This design was run with a modified .lib file in place of the original IHP SG13G2 PDK's. Gate delays, capacitances and power were changed (see the excerpt below), so these are not the results of the original IHP SG13G2. The PDK's .lef, .gds and wire RC files are unchanged.

**config.mk**
```make
export PLATFORM = ihp-sg13g2
export DESIGN_NAME = core_sequencer
export DESIGN_NICKNAME = d
export VERILOG_FILES = /design/src/rtl/core_seq_pkg.sv /design/src/rtl/sat_counter16.sv /design/src/rtl/core_sequencer.sv
export SDC_FILE = /design/constraint.sdc
export NUM_CORES = 1
export LEC_CHECK = 0
export ABC_AREA = 1
export BUFFER_PORTS_ARGS = -buffer_cell sg13g2_buf_4
export CORE_ASPECT_RATIO = 0.8
export CORE_MARGIN = 22
export CORE_UTILIZATION = 42
export CTS_BUF_LIST = sg13g2_buf_4 sg13g2_buf_8 sg13g2_buf_16
export DETAILED_ROUTE_END_ITERATION = 8
export LIB_FILES = /design/modified/sg13g2_stdcell_typ_1p20V_25C.lib
export PLACE_DENSITY_LB_ADDON = 0.2
export REMOVE_ABC_BUFFERS = 1
export SYNTH_ARGS = -nofsm -noshare
export SYNTH_HDL_FRONTEND = slang
export SYNTH_SLANG_ARGS = --single-unit
export TNS_END_PERCENT = 20
```
**constraint.sdc**
```tcl
create_clock -name clk -period 1.3 [get_ports clk]
set_clock_uncertainty 0.15 [all_clocks]
set_input_delay 0.195 -clock clk [delete_from_list [all_inputs] [get_ports clk]]
set_output_delay 0.195 -clock clk [all_outputs]
set_load 0.05 [all_outputs]
```
**src/rtl/core_seq_pkg.sv**
```systemverilog
// Shared types and constants for the core sequencer.
package core_seq_pkg;

  typedef enum logic [1:0] {
    IDLE,
    LOAD,
    RUN,
    DONE
  } state_e;

  // Program base addresses, indexed by slot number (slot 0 is the lowest element).
  localparam logic [3:0][7:0] PROG_BASE = {8'hC0, 8'h80, 8'h40, 8'h00};

endpackage

```
**src/rtl/sat_counter16.sv**
```systemverilog
// 16-bit up-counter with synchronous clear and enable that saturates at all-ones.
module sat_counter16 (
  input  logic        clk,
  input  logic        rst,
  input  logic        clr,
  input  logic        en,
  output logic [15:0] count
);

  logic [15:0] count_q;
  logic [15:0] count_d;

  always_comb begin
    count_d = count_q;
    if (clr) begin
      count_d = '0;
    end else if (en && (count_q != '1)) begin
      count_d = count_q + 16'd1;
    end
  end

  always_ff @(posedge clk) begin
    if (rst) begin
      count_q <= '0;
    end else begin
      count_q <= count_d;
    end
  end

  assign count = count_q;

endmodule

```
**src/rtl/core_sequencer.sv**
```systemverilog
// Run controller for a small core: loads a program base, runs until halt,
// watchdog expiry or abort, and reports completion.
module core_sequencer
  import core_seq_pkg::*;
#(
  parameter logic [8:0]  HALT_WORD      = 9'h1FF,
  parameter logic [15:0] TIMEOUT_CYCLES = 16'd4096
) (
  input  logic        clk,
  input  logic        reset,
  input  logic        start,
  input  logic [1:0]  prog_sel,
  input  logic [8:0]  instr,
  output logic        pc_load,
  output logic [7:0]  pc_load_val,
  output logic        core_en,
  output logic        done,
  output logic        timeout,
  output logic [15:0] cycle_count
);

  state_e      state_q, state_d;
  logic [1:0]  sel_q, sel_d;
  logic        timeout_q, timeout_d;
  logic        halt;
  logic        expire;
  logic        cnt_clr;
  logic        cnt_en;

  assign halt   = (instr == HALT_WORD);
  assign expire = (cycle_count == (TIMEOUT_CYCLES - 16'd1));

  always_comb begin
    state_d   = state_q;
    sel_d     = sel_q;
    timeout_d = timeout_q;
    unique case (state_q)
      IDLE: if (start) state_d = LOAD;
      LOAD: if (!start) state_d = RUN;
      RUN: begin
        // Abort beats halt, halt beats watchdog.
        if (start) begin
          state_d = LOAD;
        end else if (halt) begin
          state_d   = DONE;
          timeout_d = 1'b0;
        end else if (expire) begin
          state_d   = DONE;
          timeout_d = 1'b1;
        end
      end
      DONE: if (start) state_d = LOAD;
      default: state_d = IDLE;
    endcase
    // Slot and watchdog flag are captured only on entry into LOAD.
    if ((state_d == LOAD) && (state_q != LOAD)) begin
      sel_d     = prog_sel;
      timeout_d = 1'b0;
    end
  end

  always_ff @(posedge clk) begin
    if (reset) begin
      state_q   <= IDLE;
      sel_q     <= '0;
      timeout_q <= 1'b0;
    end else begin
      state_q   <= state_d;
      sel_q     <= sel_d;
      timeout_q <= timeout_d;
    end
  end

  // Clearing on the transition into LOAD makes the count read zero for the whole LOAD dwell.
  assign cnt_clr = (state_d == LOAD);
  assign cnt_en  = (state_q == RUN);

  sat_counter16 u_cycle_cnt (
    .clk   (clk),
    .rst   (reset),
    .clr   (cnt_clr),
    .en    (cnt_en),
    .count (cycle_count)
  );

  assign pc_load     = (state_q == LOAD);
  assign pc_load_val = PROG_BASE[sel_q];
  assign core_en     = (state_q == RUN) && !halt;
  assign done        = (state_q == DONE);
  assign timeout     = timeout_q;

endmodule

```
**ihp-sg13g2_excerpts/config.mk**
```make
# Some lines of ihp-sg13g2/config.mk
# The design's config.mk overrides what is set with ?=.
export DONT_USE_CELLS += \
sg13g2_lgcp_1 \
sg13g2_sighold \
sg13g2_slgcp_1 \
sg13g2_dfrbp_2
export MIN_ROUTING_LAYER    ?= Metal2
export MAX_ROUTING_LAYER    ?= Metal5
```
**ihp-sg13g2_excerpts/tech.lef**
```lef
# Some lines of ihp-sg13g2/lef/sg13g2_tech.lef
LAYER Metal2
  TYPE ROUTING ;
  DIRECTION VERTICAL ;
  PITCH 0.48 ;
  WIDTH 0.20 ;
END Metal2
LAYER Metal3
  TYPE ROUTING ;
  DIRECTION HORIZONTAL ;
  PITCH 0.42 ;
  WIDTH 0.20 ;
END Metal3
LAYER Metal4
  TYPE ROUTING ;
  DIRECTION VERTICAL ;
  PITCH 0.48 ;
  WIDTH 0.20 ;
END Metal4
LAYER Metal5
  TYPE ROUTING ;
  DIRECTION HORIZONTAL ;
  PITCH 0.42 ;
  WIDTH 0.20 ;
END Metal5
# Some lines of ihp-sg13g2/lef/sg13g2_stdcell.lef
SITE CoreSite
  CLASS CORE ;
  SIZE 0.48 BY 3.78 ;
END CoreSite
```
**ihp-sg13g2_excerpts/setRC.tcl**
```tcl
# Some lines of ihp-sg13g2/setRC.tcl
# kohm/um and pF/um, for estimates until the routed wires are extracted.
set_layer_rc -layer Metal2 -resistance 2.53519E-03 -capacitance 1.69121E-04
set_layer_rc -layer Metal3 -resistance 1.54329E-03 -capacitance 1.82832E-04
set_layer_rc -layer Metal4 -resistance 6.31424E-04 -capacitance 1.66454E-04
set_layer_rc -layer Metal5 -resistance 6.84051E-04 -capacitance 8.57431E-05
set_wire_rc -signal -resistance 2.07259E-03 -capacitance 1.73072E-04
set_wire_rc -clock -resistance 2.48603E-03 -capacitance 1.44812E-04
```
**ihp-sg13g2_excerpts/modified/cells.lib**
```liberty
/* modified .lib (not the original values) */
/* An excerpt, not the whole library; the values are the modified ones that the flow read. Cells:
   for some kinds of gate, the type with the most instances after synthesis (run 1). It also covers
   part of the worst setup path after synthesis (run 1). Some of that path's arcs have their delay
   table, with only the index points near the path's slews and loads. The other tables are samples,
   cut to their first index points. Everything else is left out. */
/* /design/modified/sg13g2_stdcell_typ_1p20V_25C.lib (modified) */
library (sg13g2_stdcell_typ_1p20V_25C) {
  delay_model : table_lookup;
  capacitive_load_unit (1,pf);
  leakage_power_unit : "1pW";
  time_unit : "1ns";
  voltage_unit : "1V";
  nom_voltage : 1.2;
  power_lut_template (POWER_7x7ds1) {
    variable_1 : input_transition_time;
    variable_2 : total_output_net_capacitance;
  }
  lu_table_template (TIMING_DELAY_7x7ds1) {
    variable_1 : input_net_transition;
    variable_2 : total_output_net_capacitance;
  }
  power_lut_template (passive_POWER_7x1ds1) {
    variable_1 : input_transition_time;
  }
  cell (sg13g2_a21oi_1) {
    area : 9.072;
    cell_leakage_power : 89.2921;
    pin (Y) {
      direction : "output";
      function : "!((A1*A2)+B1)";
      max_capacitance : 0.3;
      internal_power () {
        related_pin : "B1";
        rise_power (POWER_7x7ds1) {
          index_1 ("0.0186, 0.0966");
          index_2 ("0.001, 0.0234");
          values ( \
            "0.0034615, 0.00415215", \
            "0.00336975, 0.00376802" \
          );
        }
      }
    }
    pin (A1) {
      direction : "input";
      capacitance : 0.00232072;
    }
    pin (A2) {
      direction : "input";
      capacitance : 0.00234811;
    }
    pin (B1) {
      direction : "input";
      capacitance : 0.00221628;
    }
  }
  cell (sg13g2_a21oi_2) {
    area : 14.5152;
    pin (Y) {
      direction : "output";
      function : "!((A1*A2)+B1)";
      max_capacitance : 0.6;
      timing () {
        related_pin : "A1";
        timing_sense : negative_unate;
        timing_type : combinational;
        cell_fall (TIMING_DELAY_7x7ds1) {
          index_1 ("0.0966, 0.174");
          index_2 ("0.001, 0.0468");
          values ( \
            "0.0541653, 0.149311", \
            "0.0685655, 0.180616" \
          );
        }
      }
    }
    pin (A1) {
      direction : "input";
      capacitance : 0.00447604;
    }
    pin (A2) {
      direction : "input";
      capacitance : 0.00468182;
    }
    pin (B1) {
      direction : "input";
      capacitance : 0.00434288;
    }
  }
  cell (sg13g2_and2_1) {
    area : 9.072;
    cell_leakage_power : 110.088;
    pin (X) {
      direction : "output";
      function : "(A*B)";
      max_capacitance : 0.3;
      timing () {
        related_pin : "A";
        timing_sense : positive_unate;
        timing_type : combinational;
        cell_rise (TIMING_DELAY_7x7ds1) {
          index_1 ("0.0186, 0.0966");
          index_2 ("0.001, 0.0234");
          values ( \
            "0.0669605, 0.136433", \
            "0.0994721, 0.169927" \
          );
        }
      }
    }
    pin (A) {
      direction : "input";
      capacitance : 0.00211032;
    }
    pin (B) {
      direction : "input";
      capacitance : 0.00210498;
    }
  }
  cell (sg13g2_buf_1) {
    area : 7.2576;
    cell_leakage_power : 46.3331;
    pin (X) {
      direction : "output";
      function : "A";
      max_capacitance : 0.3;
    }
    pin (A) {
      direction : "input";
      capacitance : 0.00165227;
    }
  }
  cell (sg13g2_buf_4) {
    area : 14.5152;
    pin (X) {
      direction : "output";
      function : "A";
      max_capacitance : 1.2;
      timing () {
        related_pin : "A";
        timing_sense : positive_unate;
        timing_type : combinational;
        cell_fall (TIMING_DELAY_7x7ds1) {
          index_1 ("0.0186, 0.0966");
          index_2 ("0.001, 0.0936, 0.156");
          values ( \
            "0.0599468, 0.12158, 0.155577", \
            "0.0958513, 0.158453, 0.1926" \
          );
        }
      }
    }
    pin (A) {
      direction : "input";
      capacitance : 0.00270257;
    }
  }
  cell (sg13g2_dfrbpq_1) {
    area : 48.9888;
    cell_leakage_power : 347.151;
    pin (Q) {
      direction : "output";
      function : "IQ";
      max_capacitance : 0.3;
      timing () {
        related_pin : "CLK";
        timing_sense : non_unate;
        timing_type : rising_edge;
        cell_rise (TIMING_DELAY_7x7ds1) {
          index_1 ("0.0186, 0.0966, 0.174");
          index_2 ("0.039, 0.0648");
          values ( \
            "0.209249, 0.266026", \
            "0.239476, 0.29597", \
            "0.25965, 0.316136" \
          );
        }
      }
    }
    pin (CLK) {
      direction : "input";
      capacitance : 0.00196647;
      internal_power () {
        rise_power (passive_POWER_7x1ds1) {
          index_1 ("0.0186, 0.0966");
          values ( \
            "0.0160179, 0.0154577" \
          );
        }
      }
    }
    pin (D) {
      direction : "input";
      capacitance : 0.00100793;
    }
    pin (RESET_B) {
      direction : "input";
      capacitance : 0.00361153;
    }
    ff (IQ,IQN) {
      clear : "RESET_B'";
      clocked_on : "CLK";
      next_state : "D";
    }
  }
  cell (sg13g2_inv_1) {
    area : 5.4432;
    cell_leakage_power : 43.4722;
    pin (Y) {
      direction : "output";
      function : "!(A)";
      max_capacitance : 0.3;
      timing () {
        related_pin : "A";
        timing_sense : negative_unate;
        timing_type : combinational;
        cell_fall (TIMING_DELAY_7x7ds1) {
          index_1 ("0.0186, 0.0966, 0.174");
          index_2 ("0.001, 0.0234");
          values ( \
            "0.0161059, 0.05844", \
            "0.0321442, 0.0954585", \
            "0.0408295, 0.123035" \
          );
        }
      }
    }
    pin (A) {
      direction : "input";
      capacitance : 0.00252336;
    }
  }
  cell (sg13g2_nand2_1) {
    area : 7.2576;
    cell_leakage_power : 43.0602;
    pin (Y) {
      direction : "output";
      function : "!(A*B)";
      max_capacitance : 0.3;
    }
    pin (A) {
      direction : "input";
      capacitance : 0.00251076;
    }
    pin (B) {
      direction : "input";
      capacitance : 0.00259096;
    }
  }
  cell (sg13g2_nand2_2) {
    area : 10.8864;
    pin (Y) {
      direction : "output";
      function : "!(A*B)";
      max_capacitance : 0.6;
      timing () {
        related_pin : "A";
        timing_sense : negative_unate;
        timing_type : combinational;
        cell_fall (TIMING_DELAY_7x7ds1) {
          index_1 ("0.0966, 0.174, 0.3294");
          index_2 ("0.001, 0.0468");
          values ( \
            "0.0627768, 0.219152", \
            "0.0779926, 0.265537", \
            "0.0984728, 0.338518" \
          );
        }
      }
    }
    pin (A) {
      direction : "input";
      capacitance : 0.00486471;
    }
    pin (B) {
      direction : "input";
      capacitance : 0.00497042;
    }
  }
  cell (sg13g2_nor2_1) {
    area : 7.2576;
    cell_leakage_power : 46.4372;
    pin (Y) {
      direction : "output";
      function : "!(A+B)";
      max_capacitance : 0.3;
      internal_power () {
        related_pin : "B";
        rise_power (POWER_7x7ds1) {
          index_1 ("0.0186, 0.0966");
          index_2 ("0.001, 0.0234");
          values ( \
            "0.0033279, 0.00395035", \
            "0.00320362, 0.00357298" \
          );
        }
      }
    }
    pin (A) {
      direction : "input";
      capacitance : 0.00212848;
    }
    pin (B) {
      direction : "input";
      capacitance : 0.00204334;
    }
  }
  cell (sg13g2_nor2_2) {
    area : 10.8864;
    pin (Y) {
      direction : "output";
      function : "!(A+B)";
      max_capacitance : 0.3;
      timing () {
        related_pin : "B";
        timing_sense : negative_unate;
        timing_type : combinational;
        cell_rise (TIMING_DELAY_7x7ds1) {
          index_1 ("0.0186, 0.0966");
          index_2 ("0.001, 0.0234, 0.039");
          values ( \
            "0.0282654, 0.0903787, 0.131927", \
            "0.0469423, 0.12125, 0.163732" \
          );
        }
      }
    }
    pin (A) {
      direction : "input";
      capacitance : 0.00406232;
    }
    pin (B) {
      direction : "input";
      capacitance : 0.00392302;
    }
  }
  cell (sg13g2_o21ai_1) {
    area : 9.072;
    cell_leakage_power : 51.9224;
    pin (Y) {
      direction : "output";
      function : "!((A1+A2)*B1)";
      max_capacitance : 0.3;
      timing () {
        related_pin : "A1";
        timing_sense : negative_unate;
        timing_type : combinational;
        cell_rise (TIMING_DELAY_7x7ds1) {
          index_1 ("0.0186, 0.0966");
          index_2 ("0.001, 0.0234, 0.039");
          values ( \
            "0.0574837, 0.192319, 0.284646", \
            "0.0819995, 0.220188, 0.312758" \
          );
        }
      }
    }
    pin (A1) {
      direction : "input";
      capacitance : 0.00232637;
    }
    pin (A2) {
      direction : "input";
      capacitance : 0.00230501;
    }
    pin (B1) {
      direction : "input";
      capacitance : 0.00221464;
    }
  }
  cell (sg13g2_tiehi) {
    area : 7.2576;
    cell_leakage_power : 23.8071;
    pin (L_HI) {
      direction : "output";
      function : "1";
    }
  }
  cell (sg13g2_xnor2_1) {
    area : 14.5152;
    cell_leakage_power : 122.703;
    pin (Y) {
      direction : "output";
      function : "!(A^B)";
      max_capacitance : 0.3;
      timing () {
        related_pin : "A";
        timing_sense : non_unate;
        timing_type : combinational;
        cell_rise (TIMING_DELAY_7x7ds1) {
          index_1 ("0.0186, 0.0966");
          index_2 ("0.001, 0.0234");
          values ( \
            "0.0587478, 0.201328", \
            "0.0884928, 0.23607" \
          );
        }
      }
    }
    pin (A) {
      direction : "input";
      capacitance : 0.00505961;
    }
    pin (B) {
      direction : "input";
      capacitance : 0.00457948;
    }
  }
}
```
Results with the modified .lib:
==> The excerpt's cells in the synthesized netlist (run 1) <==
{ "synth_cell_usage": {"columns": ["cell", "n", "total_area_um2"], "rows": [
  ["nor2_1", 35, 254.0],
  ["inv_1", 29, 157.9],
  ["dfrbpq_1", 21, 1028.8],
  ["a21oi_1", 18, 163.3],
  ["nand2_1", 8, 58.1],
  ["buf_1", 7, 50.8],
  ["o21ai_1", 3, 27.2],
  ["nand2_2", 2, 21.8],
  ["a21oi_2", 1, 14.5],
  ["buf_4", 1, 14.5],
  ["xnor2_1", 1, 14.5],
  ["nor2_2", 1, 10.9],
  ["and2_1", 1, 9.1],
  ["tiehi", 1, 7.3],
  ["types not in the excerpt (9)", 30, 359.3],
  ["total", 159, 2191.8]
]} }

==> Worst setup path after synthesis (run 1), arc by arc <==
No wires, ideal clock.
{ "synth_path_start": {"kind": "flip-flop to flip-flop", "launch_clk_at_ns": 0.0000} }
{ "synth_arcs": {"columns": ["cell", "arc", "edge_in_out", "input_transition_ns", "load_cap_pF", "arc_delay_ns"], "rows": [
  ["dfrbpq_1", "CLK->Q", "rise->rise", 0.0000, 0.0599, 0.2480],
  ["nand2_2", "B->Y", "rise->fall", 0.1969, 0.0103, 0.1301],
  ["nor4_2", "D->Y", "fall->rise", 0.0917, 0.0075, 0.1133],
  ["nand2_2", "A->Y", "rise->fall", 0.1190, 0.0098, 0.0991],
  ["nor4_2", "D->Y", "fall->rise", 0.0778, 0.0102, 0.1244],
  ["nand2_1", "A->Y", "rise->fall", 0.1374, 0.0044, 0.1014],
  ["nor4_1", "D->Y", "fall->rise", 0.0751, 0.0044, 0.1187],
  ["a21oi_2", "A1->Y", "rise->fall", 0.1286, 0.0143, 0.0898],
  ["buf_4", "A->X", "fall->fall", 0.0687, 0.0229, 0.0977],
  ["a21oi_1", "A1->Y", "fall->rise", 0.0325, 0.0026, 0.0517],
  ["inv_1", "A->Y", "rise->fall", 0.0526, 0.0038, 0.0296],
  ["nor2_2", "B->Y", "fall->rise", 0.0202, 0.0010, 0.0286]
]} }
{ "synth_path_end": {"arrival_time_ns": 1.2323, "required_time_ns": 1.0577, "slack_ns": -0.1746} }

Results with the modified .lib:
==> results of run 1 <==
-- logic make-up after synthesis --
group / count (synthesis) / synth area share
AND/OR/NAND/NOR: 75 / 0.3187
buffers and inverters: 38 / 0.1051
AO/OA/AOI/OAI: 22 / 0.09354
flip-flops: 21 / 0.4694
other: 2 / 0.006623
XOR/XNOR: 1 / 0.006623
-- flip-flops by register name (all words and copies together), names as in the netlist --
register and count:
u_cycle_cnt.count 16, sel_q 2, state_q 2, timeout 1
-- power breakdown --
part,switching (mW),internal [mW]
clock network,0.130,0.259
registers,0.00254,1.28
logic,0.0665,0.0736
total,0.199,1.61
-- Yosys cell counts, drive strengths merged --
cell type	number
nand2	10
nand4	1
tiehi	1
nor3	16
nor4	7
tielo	1
a21oi	19
dfrbpq	21
and2	1
inv	30
nor2b	2
nand3	2
xnor2	1
buf	8
nor2	36
o21ai	3
-- through the flow --
stage / cells / util / instance area, um2 / setup slack [ns] / setup TNS [ns]
after floorplan: 176 / - / 2308 / -0.1605 / -2.110
after global placement: 230 / 0.6068 / 2959 / -0.02102 / -0.07419
after detailed placement: 230 / 0.6068 / 2959 / -0.09729 / -0.7326
after CTS: 240 / 0.6503 / 3172 / -0.03494 / -0.2928
after global routing: 242 / 0.6633 / 3235 / -0.2152 / -3.127
final: 242 / 0.6633 / 3235 / -0.06425 / -0.5957
-- placed cells by master (no fill, tap or decap), drive strengths merged --
cell type	Yosys	routed
a21oi	19	19
and2	1	1
buf	8	61
dfrbpq	21	21
dlygate4sd3	0	2
inv	30	33
nand2	10	10
nand3	2	2
nand4	1	1
nor2	36	36
nor2b	2	2
nor3	16	16
nor4	7	7
o21ai	3	3
tiehi	1	21
tielo	1	6
xnor2	1	1
-- critical path: stages (launching register included) --
cell and delay (ns):
dfrbpq_2 0.15, nand2_2 0.06, nor4_2 0.11, nand2_2 0.09, nor4_2 0.18, nand2_2 0.11
nor4_2 0.11, a21oi_2 0.09, buf_2 0.10, a21oi_2 0.05, inv_1 0.03, nor2_2 0.04
-- per-layer routing --
metal,GRT usage,up-vias,wire (um)
Metal5,0,-,0
Metal4,0,0,48
Metal3,0.07089,12,1939
Metal2,0.1519,534,3059
Metal1,-,655,-
-- worst paths after layout --
path | from | to | slack, ns | cells past startpoint
max reg2reg | u_cycle_cnt.count[1] | u_cycle_cnt.count[7] | -0.06 | 11
min reg2reg | u_cycle_cnt.count[8] | u_cycle_cnt.count[8] | 0.08 | 2
max | u_cycle_cnt.count[1] | u_cycle_cnt.count[7] | -0.06 | 11
min | prog_sel[1] | sel_q[1] | 0.03 | 3
-- layout make-up --
class                   count  area [um2]
fillers                   253        1642
multi-input cells          98        1032
flip-flops and latches     21        1032
repair buffers             58       718.5
tie cells                  27       196.0
inverters                  30       166.9
clock buffers               5       72.58
clock inverters             3       16.33
-- repair_timing --
item / in CTS / in global routing
pin swaps: 0 / 2
setup endpoints to repair: 15 / 18
setup buffers: 0 / 2
hold buffers: 2 / 0
resized for setup: 15 / 14
endpoints found under the hold margin: 3 / 0
==> flow_summary.yaml, run 1 <==
outcome:
  status: "finished, violations left"
  violations: "negative setup slack"
logic_synthesis:
  ys_ff_latch: 21
  ys_top_cells_by_area: "dfrbpq_1 47%, nor2_1 12%, a21oi_1 7.5%"
  synth_cell_types: 23
  synth_top_area_frac: 0.4694
  ys_warn_count: 1
  syn_area_um2: 2192
  synthesis.instances: 159
  yosysTopAreaCell: "dfrbpq_1"
  avgSynthCellArea_um2: 13.78
  synth-seq-area-share: 0.4694
floorplanning:
  dieArea_um2: 13550
  rows: 16
  ioPinCount: 42
  fp.dieW_um: 124.8
  core-area_um2: 4877
  initial_utilization: 0.4494
  nWellTaps: 0
  die_height_um: 108.6
clock_tree:
  cts_made_buffers: 5
  clockBufferDepth: 2
  path_clk_slew_ns: 0.04
  cts_tree: "built"
  clock_latency_ns: 0.18
  clock-sinks: 21
  ctsRootBufferMaster: "buf_4"
  ctsHtreeMaxLevel: 2
job:
  cap_violations: 0
power:
  leakage_nw: 55.38
  power_mw: 1.811
  power_per_cell_area_nw_per_um2: 559.8
  vdd_ir_drop_max_uv: 4822
global_routing:
  grt_antenna_before_repair: 0
  grtUsageTotal: 0.05321
  grt_pass1_vias: 1203
  grt_max_degree: 9
  grt_pass1_wl_um: 7984
  overflow: 0
detailed_routing:
  detail-route-antenna-nets: 0
  drcViolationCount: 0
  vias: 1201
  wl_per_cell_um: 20.86
  via_per_inst: 4.963
  totalWireLength_um: 5048
  first_pass_iters: 4
  drtIter0Drc: 65
timing:
  worst_slack_ns: -0.06425
  drv_fanout: 0
  fin_hold_ws_ns: 0.02565
  maxSlewViolCount: 0
  period_minus_slack_ns: 1.364
  relSlewSlack: 0.9324
  hold_viol_final: 0
  rsz0062_at_grt: "true"
  setup_viol: 16
  fmax_mhz: 733.0
  tightest_slew_ns: 0.1694
  period_share: 1.049
layout:
  diodes: 0
  final_nets: 255
  area_delta_synth_final_pct: 47.60
  drive_above_1_share: 0.3512
placed_design:
  port_buffers: 35
  dp_hpwl_um: 4028
  gp_congestion: 0.5024
critical_path:
  start_kind: "register"
  cp.required_ns: 1.23
  cp.arrival_ns: 1.30
  critical_path_peak_fanout: 4
  criticalPathCategory: "reg2reg"
  endpoint_kind: "register"
hold_path:
  min_path_type: "in2reg"
(Power assumes the default switching activity.)
==> run 2, diff against run 1 <==
--- a/config.mk
+++ b/config.mk
@@ -5,7 +5,6 @@
 export SDC_FILE = /design/constraint.sdc
 export NUM_CORES = 1
 export LEC_CHECK = 0
-export ABC_AREA = 1
 export BUFFER_PORTS_ARGS = -buffer_cell sg13g2_buf_4
 export CORE_ASPECT_RATIO = 0.8
 export CORE_MARGIN = 22
Results with the modified .lib:
==> flow_summary.yaml, run 2 <==
layout:
  instances_no_fill: 216
  largest_reg_flops: 16
  diodes: 0
  final_nets: 229
  mostFrequentLayoutCells: "40 x buf_4, 21 x dfrbpq_1, 21 x tiehi"
  post-route-util: 0.5799
  area_delta_synth_final_pct: 35.78
  drive_above_1_share: 0.1944
  final_common_cell: "buf_4"
logic_synthesis:
  avgSynthCellArea_um2: 15.14
  synthesis.instances: 147
  synth_common_cells: "21 x dfrbpq_1, 17 x a21oi_1, 16 x nor2_1, 14 x and2_1, 11 x buf_1"
  synth-seq-area-share: 0.4621
  ys_warn_count: 1
  synth_top_area_frac: 0.4621
  syn_area_um2: 2226
  yosysTopAreaCell: "dfrbpq_1"
  synth_flop_cell: "dfrbpq_1"
  ys_ff_latch: 21
  synth_most_common_cell: "dfrbpq_1"
  synth_cell_types: 24
  ys_top_cells_by_area: "dfrbpq_1 46%, a21oi_1 6.9%, mux2_1 6.5%"
detailed_routing:
  wl_per_cell_um: 22.32
  totalWireLength_um: 4822
  drcViolationCount: 0
  via_per_inst: 5.356
  detail-route-antenna-nets: 0
  drtIter0Drc: 80
  first_pass_iters: 4
  vias: 1157
timing:
  period_share: 0.9428
  drv_fanout: 0
  setup_viol: 0
  fmax_mhz: 815.9
  tightest_slew_ns: 0.2078
  hold_viol_final: 0
  fin_hold_ws_ns: 0.03270
  period_minus_slack_ns: 1.226
  relSlewSlack: 0.9171
  maxSlewViolCount: 0
floorplanning:
  ioPinCount: 42
  rows: 17
  die_height_um: 109.1
  dieArea_um2: 13680
  nWellTaps: 0
  fp.dieW_um: 125.4
  core-area_um2: 5213
  initial_utilization: 0.4271
clock_tree:
  clockBufferDepth: 2
  cts_tree: "built"
  clock-sinks: 21
  clock_latency_ns: 0.17
  cts_made_buffers: 5
  path_clk_slew_ns: 0.04
  ctsHtreeMaxLevel: 2
  ctsRootBufferMaster: "buf_4"
outcome:
  status: "finished, final reports clean"
power:
  comb_power_share: 0.065
  netSwitchingPower_mw: 0.1828
  pwr-share-seq: 0.720
  leakage_nw: 68.40
  swShare: 0.1028
  internal_power_mw: 1.595
  power_per_cell_area_nw_per_um2: 588.2
  clkPwrFrac: 0.215
  vdd_ir_drop_max_uv: 6839
placed_design:
  gp_congestion: 0.5519
  dp_hpwl_um: 3948
  place_inst: 205
  port_buffers: 35
critical_path:
  start_kind: "register"
  criticalPathCategory: "reg2reg"
  cp.arrival_ns: 1.15
  critical_path_peak_fanout: 7
  endpoint_kind: "register"
  cp.required_ns: 1.23
global_routing:
  grt_max_degree: 9
  grt_pass1_vias: 1236
  overflow: 0
  grtUsageTotal: 0.05074
  grt_antenna_before_repair: 0
  grt_pass1_wl_um: 7804
job:
  cap_violations: 0
hold_path:
  min_path_type: "in2reg"
run 2: changes by cell type in the layout (fill, tap and decap cells not counted), sizes merged, moves of 7 or more:
cell | previous run | this run
and2 | 1 | 14
buf | 61 | 51
inv | 33 | 8
mux2 | 0 | 8
nand3 | 2 | 9
nor2 | 36 | 16
nor3 | 16 | 6
run 2: path summary, 6_finish.rpt:
kind / startpoint / endpoint / slack [ns] / cells after the start
worst max-delay path: u_cycle_cnt.count[0] / u_cycle_cnt.count[12] / 0.07 / 5
worst min-delay path: prog_sel[1] / sel_q[1] / 0.03 / 3
worst max register to register: u_cycle_cnt.count[0] / u_cycle_cnt.count[12] / 0.07 / 5
worst min register to register: sel_q[0] / sel_q[0] / 0.10 / 2
run 2: area by class of cell:
type,count,area (um2)
Clock buffer,5,72.58
Clock inverter,3,16.33
Fill cell,291,2190
Inverter,5,27.22
Multi-Input combinational cell,108,1076
Sequential cell,21,1029
Tie cell,27,196.0
Timing Repair Buffer,47,606.0
run 2: repair_timing:
action,in CTS,in global routing
setup buffers,0,2
endpoints found under the setup margin,0,2
hold buffers,1,0
gates resized for setup,0,0
hold endpoints to repair,2,0
run 2: per-layer routing:
layer | up-vias | track usage | part of all wire | wire, um
Metal1 | 637 | - | - | -
Metal3 | 19 | 0.08182 | 0.45 | 2186
Metal4 | 4 | 0 | 0.020 | 97
Metal2 | 497 | 0.1261 | 0.52 | 2531
Metal5 | - | 0 | 0.0015 | 7
run 2: cell families after synthesis:
| family | share of synthesized area |
|---|---|
| AO/OA/AOI/OAI | 0.1043 |
| buffers and inverters | 0.04808 |
| flip-flops | 0.4621 |
| multiplexers | 0.06520 |
| other | 0.006520 |
| AND/OR/NAND/NOR | 0.3138 |
run 2: power groups by stage:
stage | Clock (mW) | Sequential, mW | Combinational [mW]
3_5_place_dp | 0 | 1.29 | 0.111
5_1_grt | 0.414 | 1.28 | 0.124
4_1_cts | 0.390 | 1.28 | 0.114
6_report | 0.382 | 1.28 | 0.115
3_3_place_gp | 0 | 1.29 | 0.109
2_1_floorplan | 0 | 1.30 | 0.0449
run 2: stage by stage:
stage | setup TNS (ns) | cell area, um2 | power, mW | worst slack, ns
finish | 0 | 3023 | 1.778 | 0.07442
global route | -0.02396 | 3023 | 1.818 | -0.02334
CTS | 0 | 3006 | 1.783 | 0.06420
detailed placement | 0 | 2901 | 1.405 | 0.07682
global placement | 0 | 2901 | 1.403 | 0.1342
floorplan | -0.04570 | 2328 | 1.345 | -0.04570
run 2: critical path, cell delays in order, from the launching register on:
cell	delay [ns]
dfrbpq_1	0.20
nand4_1	0.21
buf_1	0.12
or3_1	0.21
or3_1	0.19
a21oi_1	0.06
==> run 3, diff against run 2 <==
--- a/config.mk
+++ b/config.mk
@@ -6,7 +6,6 @@
 export NUM_CORES = 1
 export LEC_CHECK = 0
 export BUFFER_PORTS_ARGS = -buffer_cell sg13g2_buf_4
-export CORE_ASPECT_RATIO = 0.8
 export CORE_MARGIN = 22
 export CORE_UTILIZATION = 42
 export CTS_BUF_LIST = sg13g2_buf_4 sg13g2_buf_8 sg13g2_buf_16
@@ -16,5 +15,6 @@
 export REMOVE_ABC_BUFFERS = 1
 export SYNTH_ARGS = -nofsm -noshare
 export SYNTH_HDL_FRONTEND = slang
+export SYNTH_HIERARCHICAL = 1
 export SYNTH_SLANG_ARGS = --single-unit
 export TNS_END_PERCENT = 20
Results with the modified .lib:
==> flow_summary.yaml, run 3 <==
outcome:
  status: "finished, final reports clean"
hold_path:
  hp-start: "start"
  holdPathStages: 2
  hold_end: "state_q[1]"
  min_path_type: "in2reg"
global_routing:
  grt_antenna_before_repair: 0
  grt_pass1_vias: 1194
  grtUsageTotal: 0.05120
  grt_max_degree: 9
  grt_pass1_wl_um: 7718
  overflow: 0
clock_tree:
  cts_made_buffers: 5
  clock-sinks: 21
  ctsHtreeMaxLevel: 2
  ctsRootBufferMaster: "buf_4"
  clockBufferDepth: 2
  clock_latency_ns: 0.17
  cts_tree: "built"
  path_clk_slew_ns: 0.04
placed_design:
  port_buffers: 35
  place_inst: 206
  placed_area_um2: 2918
  dp_hpwl_um: 4068
  gp_congestion: 0.5304
  dpl_worst_slack_ns: 0.03301
logic_synthesis:
  avgSynthCellArea_um2: 15.49
  ys_ff_latch: 21
  synth.area.mux_share: 0.02475
  synth_compound_area_frac: 0.1172
  synth-seq-area-share: 0.4678
  synth_common_cells: "21 x dfrbpq_1, 17 x nor2_1, 12 x o21ai_1, 10 x a21oi_1, 9 x nand2_1"
  ys_warn_count: 4
  synth_flop_cell: "dfrbpq_1"
  synth_most_common_cell: "dfrbpq_1"
  yosys.area_share.xor_xnor: 0
  synthesis.instances: 142
  ys_top_cells_by_area: "dfrbpq_1 47%, nor2_1 5.6%, o21ai_1 5.0%"
  yosysTopAreaCell: "dfrbpq_1"
  synth_comb_area_leader: "simple AND/OR/NAND/NOR gates"
  syn_area_um2: 2199
  synth_top_area_frac: 0.4678
  synth-simple-area-share: 0.3399
  synth_cell_types: 30
detailed_routing:
  wl_per_cell_um: 22.69
  detail-route-antenna-nets: 0
  first_pass_iters: 4
  via_per_inst: 5.561
  drtIter0Drc: 90
  vias: 1229
  totalWireLength_um: 5014
  drcViolationCount: 0
timing:
  drv_fanout: 0
  setup_viol: 0
  tns_ns: 0
  relSlewSlack: 0.9099
  rsz0062_at_grt: "true"
  maxSlewViolCount: 0
  tightest_slew_ns: 0.2258
  hold_viol_final: 0
  period_share: 0.9780
  worst_slack_ns: 0.02861
  period_minus_slack_ns: 1.271
  fin_hold_ws_ns: 0.01510
  fmax_mhz: 786.5
power:
  power_per_cell_area_nw_per_um2: 574.3
  power_mw: 1.775
  vdd_ir_drop_max_uv: 10360
  leakage_nw: 58.26
layout:
  final_common_cell: "buf_4"
  area_delta_synth_final_pct: 40.51
  mostFrequentLayoutCells: "40 x buf_4, 21 x tiehi, 19 x dfrbpq_1"
  final_nets: 234
  diodes: 0
  multiInputGateArea_um2: 1074
  instances_no_fill: 221
  n_fill_cell: 256
  final_cell_area_um2: 3090
  post-route-util: 0.6307
  regArea_um2: 1032
  drive_above_1_share: 0.2579
  largest_reg_flops: 16
floorplanning:
  initial_utilization: 0.4489
  rows: 18
  die_height_um: 116.4
  nWellTaps: 0
  core-area_um2: 4899
  fp.dieW_um: 116.4
  dieArea_um2: 13540
  ioPinCount: 42
job:
  cap_violations: 0
critical_path:
  reg2reg_to: "u_cycle_cnt/count[12]"
  critical_path_peak_fanout: 5
  r2r_slack_ns: 0.03
  crit_family: "simple AND/OR/NAND/NOR gates"
  slowest_stage: "or4_1"
  crit_path_max_incr_delay_ns: 0.26
  path_cells: "nand2b_1 -> inv_2 -> nand3_1 -> buf_1 -> or4_1 -> or3_1 -> a21oi_2"
  r2r_start: "state_q[0]"
  worst-path-buf-inv: 2
  r2r_cells: 7
  cp.arrival_ns: 1.20
  endpoint_kind: "register"
  start_kind: "register"
  cp.required_ns: 1.23
  criticalPathCategory: "reg2reg"
## run 3: worst max path at each step
stage,from,endpoint,slack [ns],cells after the start
6_report,state_q[0],u_cycle_cnt/count[12],0.03,7
5_1_grt,state_q[0],u_cycle_cnt/count[12],-0.01,7
2_1_floorplan,u_cycle_cnt/count[8],u_cycle_cnt/count[12],-0.03,4
3_5_place_dp,state_q[0],u_cycle_cnt/count[10],0.03,7
3_3_place_gp,state_q[0],u_cycle_cnt/count[12],0.07,6
4_1_cts,state_q[0],u_cycle_cnt/count[10],0.01,7
## run 3: power by group
group | switching (mW) | total (mW) | internal [mW]
logic | 0.0528 | 0.117 | 0.0640
registers | 0.00293 | 1.28 | 1.28
clock network | 0.118 | 0.376 | 0.258
## run 3: repair_timing
item,in CTS,in global routing
hold endpoints to repair,1,0
gates resized for setup,0,6
hold buffers,1,0
endpoints found under the setup margin,0,11
setup buffers,0,6
## run 3: worst reg2reg max path, stage by stage, from the launching register on
cell and delay (ns):
dfrbpq_2 0.15, nand2b_1 0.13, inv_2 0.04, nand3_1 0.11, buf_1 0.09, or4_1 0.26
or3_1 0.18, a21oi_2 0.06
## run 3: cell families (layout without fill, tap and decap cells)
group / after synthesis / count (layout)
mux: 3 / 3
other cells: 3 / 27
buf+inv: 14 / 69
flops: 21 / 21
compound gates: 26 / 26
simple gates: 75 / 75
## run 3: area by class of cell
type,instances,area share
clock inverter,3,0.005285
clock buffer,5,0.02349
inverter,7,0.01292
multi-input combinational,104,0.3476
sequential,21,0.3341
timing repair buffer,54,0.2132
tie,27,0.06342
## run 3: routing by layer
layer   vias up  global-route usage  wire length [um]  part of all wire
Metal5        -                   0                 0                 0
Metal4        0                   0                99             0.020
Metal2      560              0.1376              2899              0.58
Metal3       23             0.07520              2015              0.40
Metal1      646                   -                 -                 -
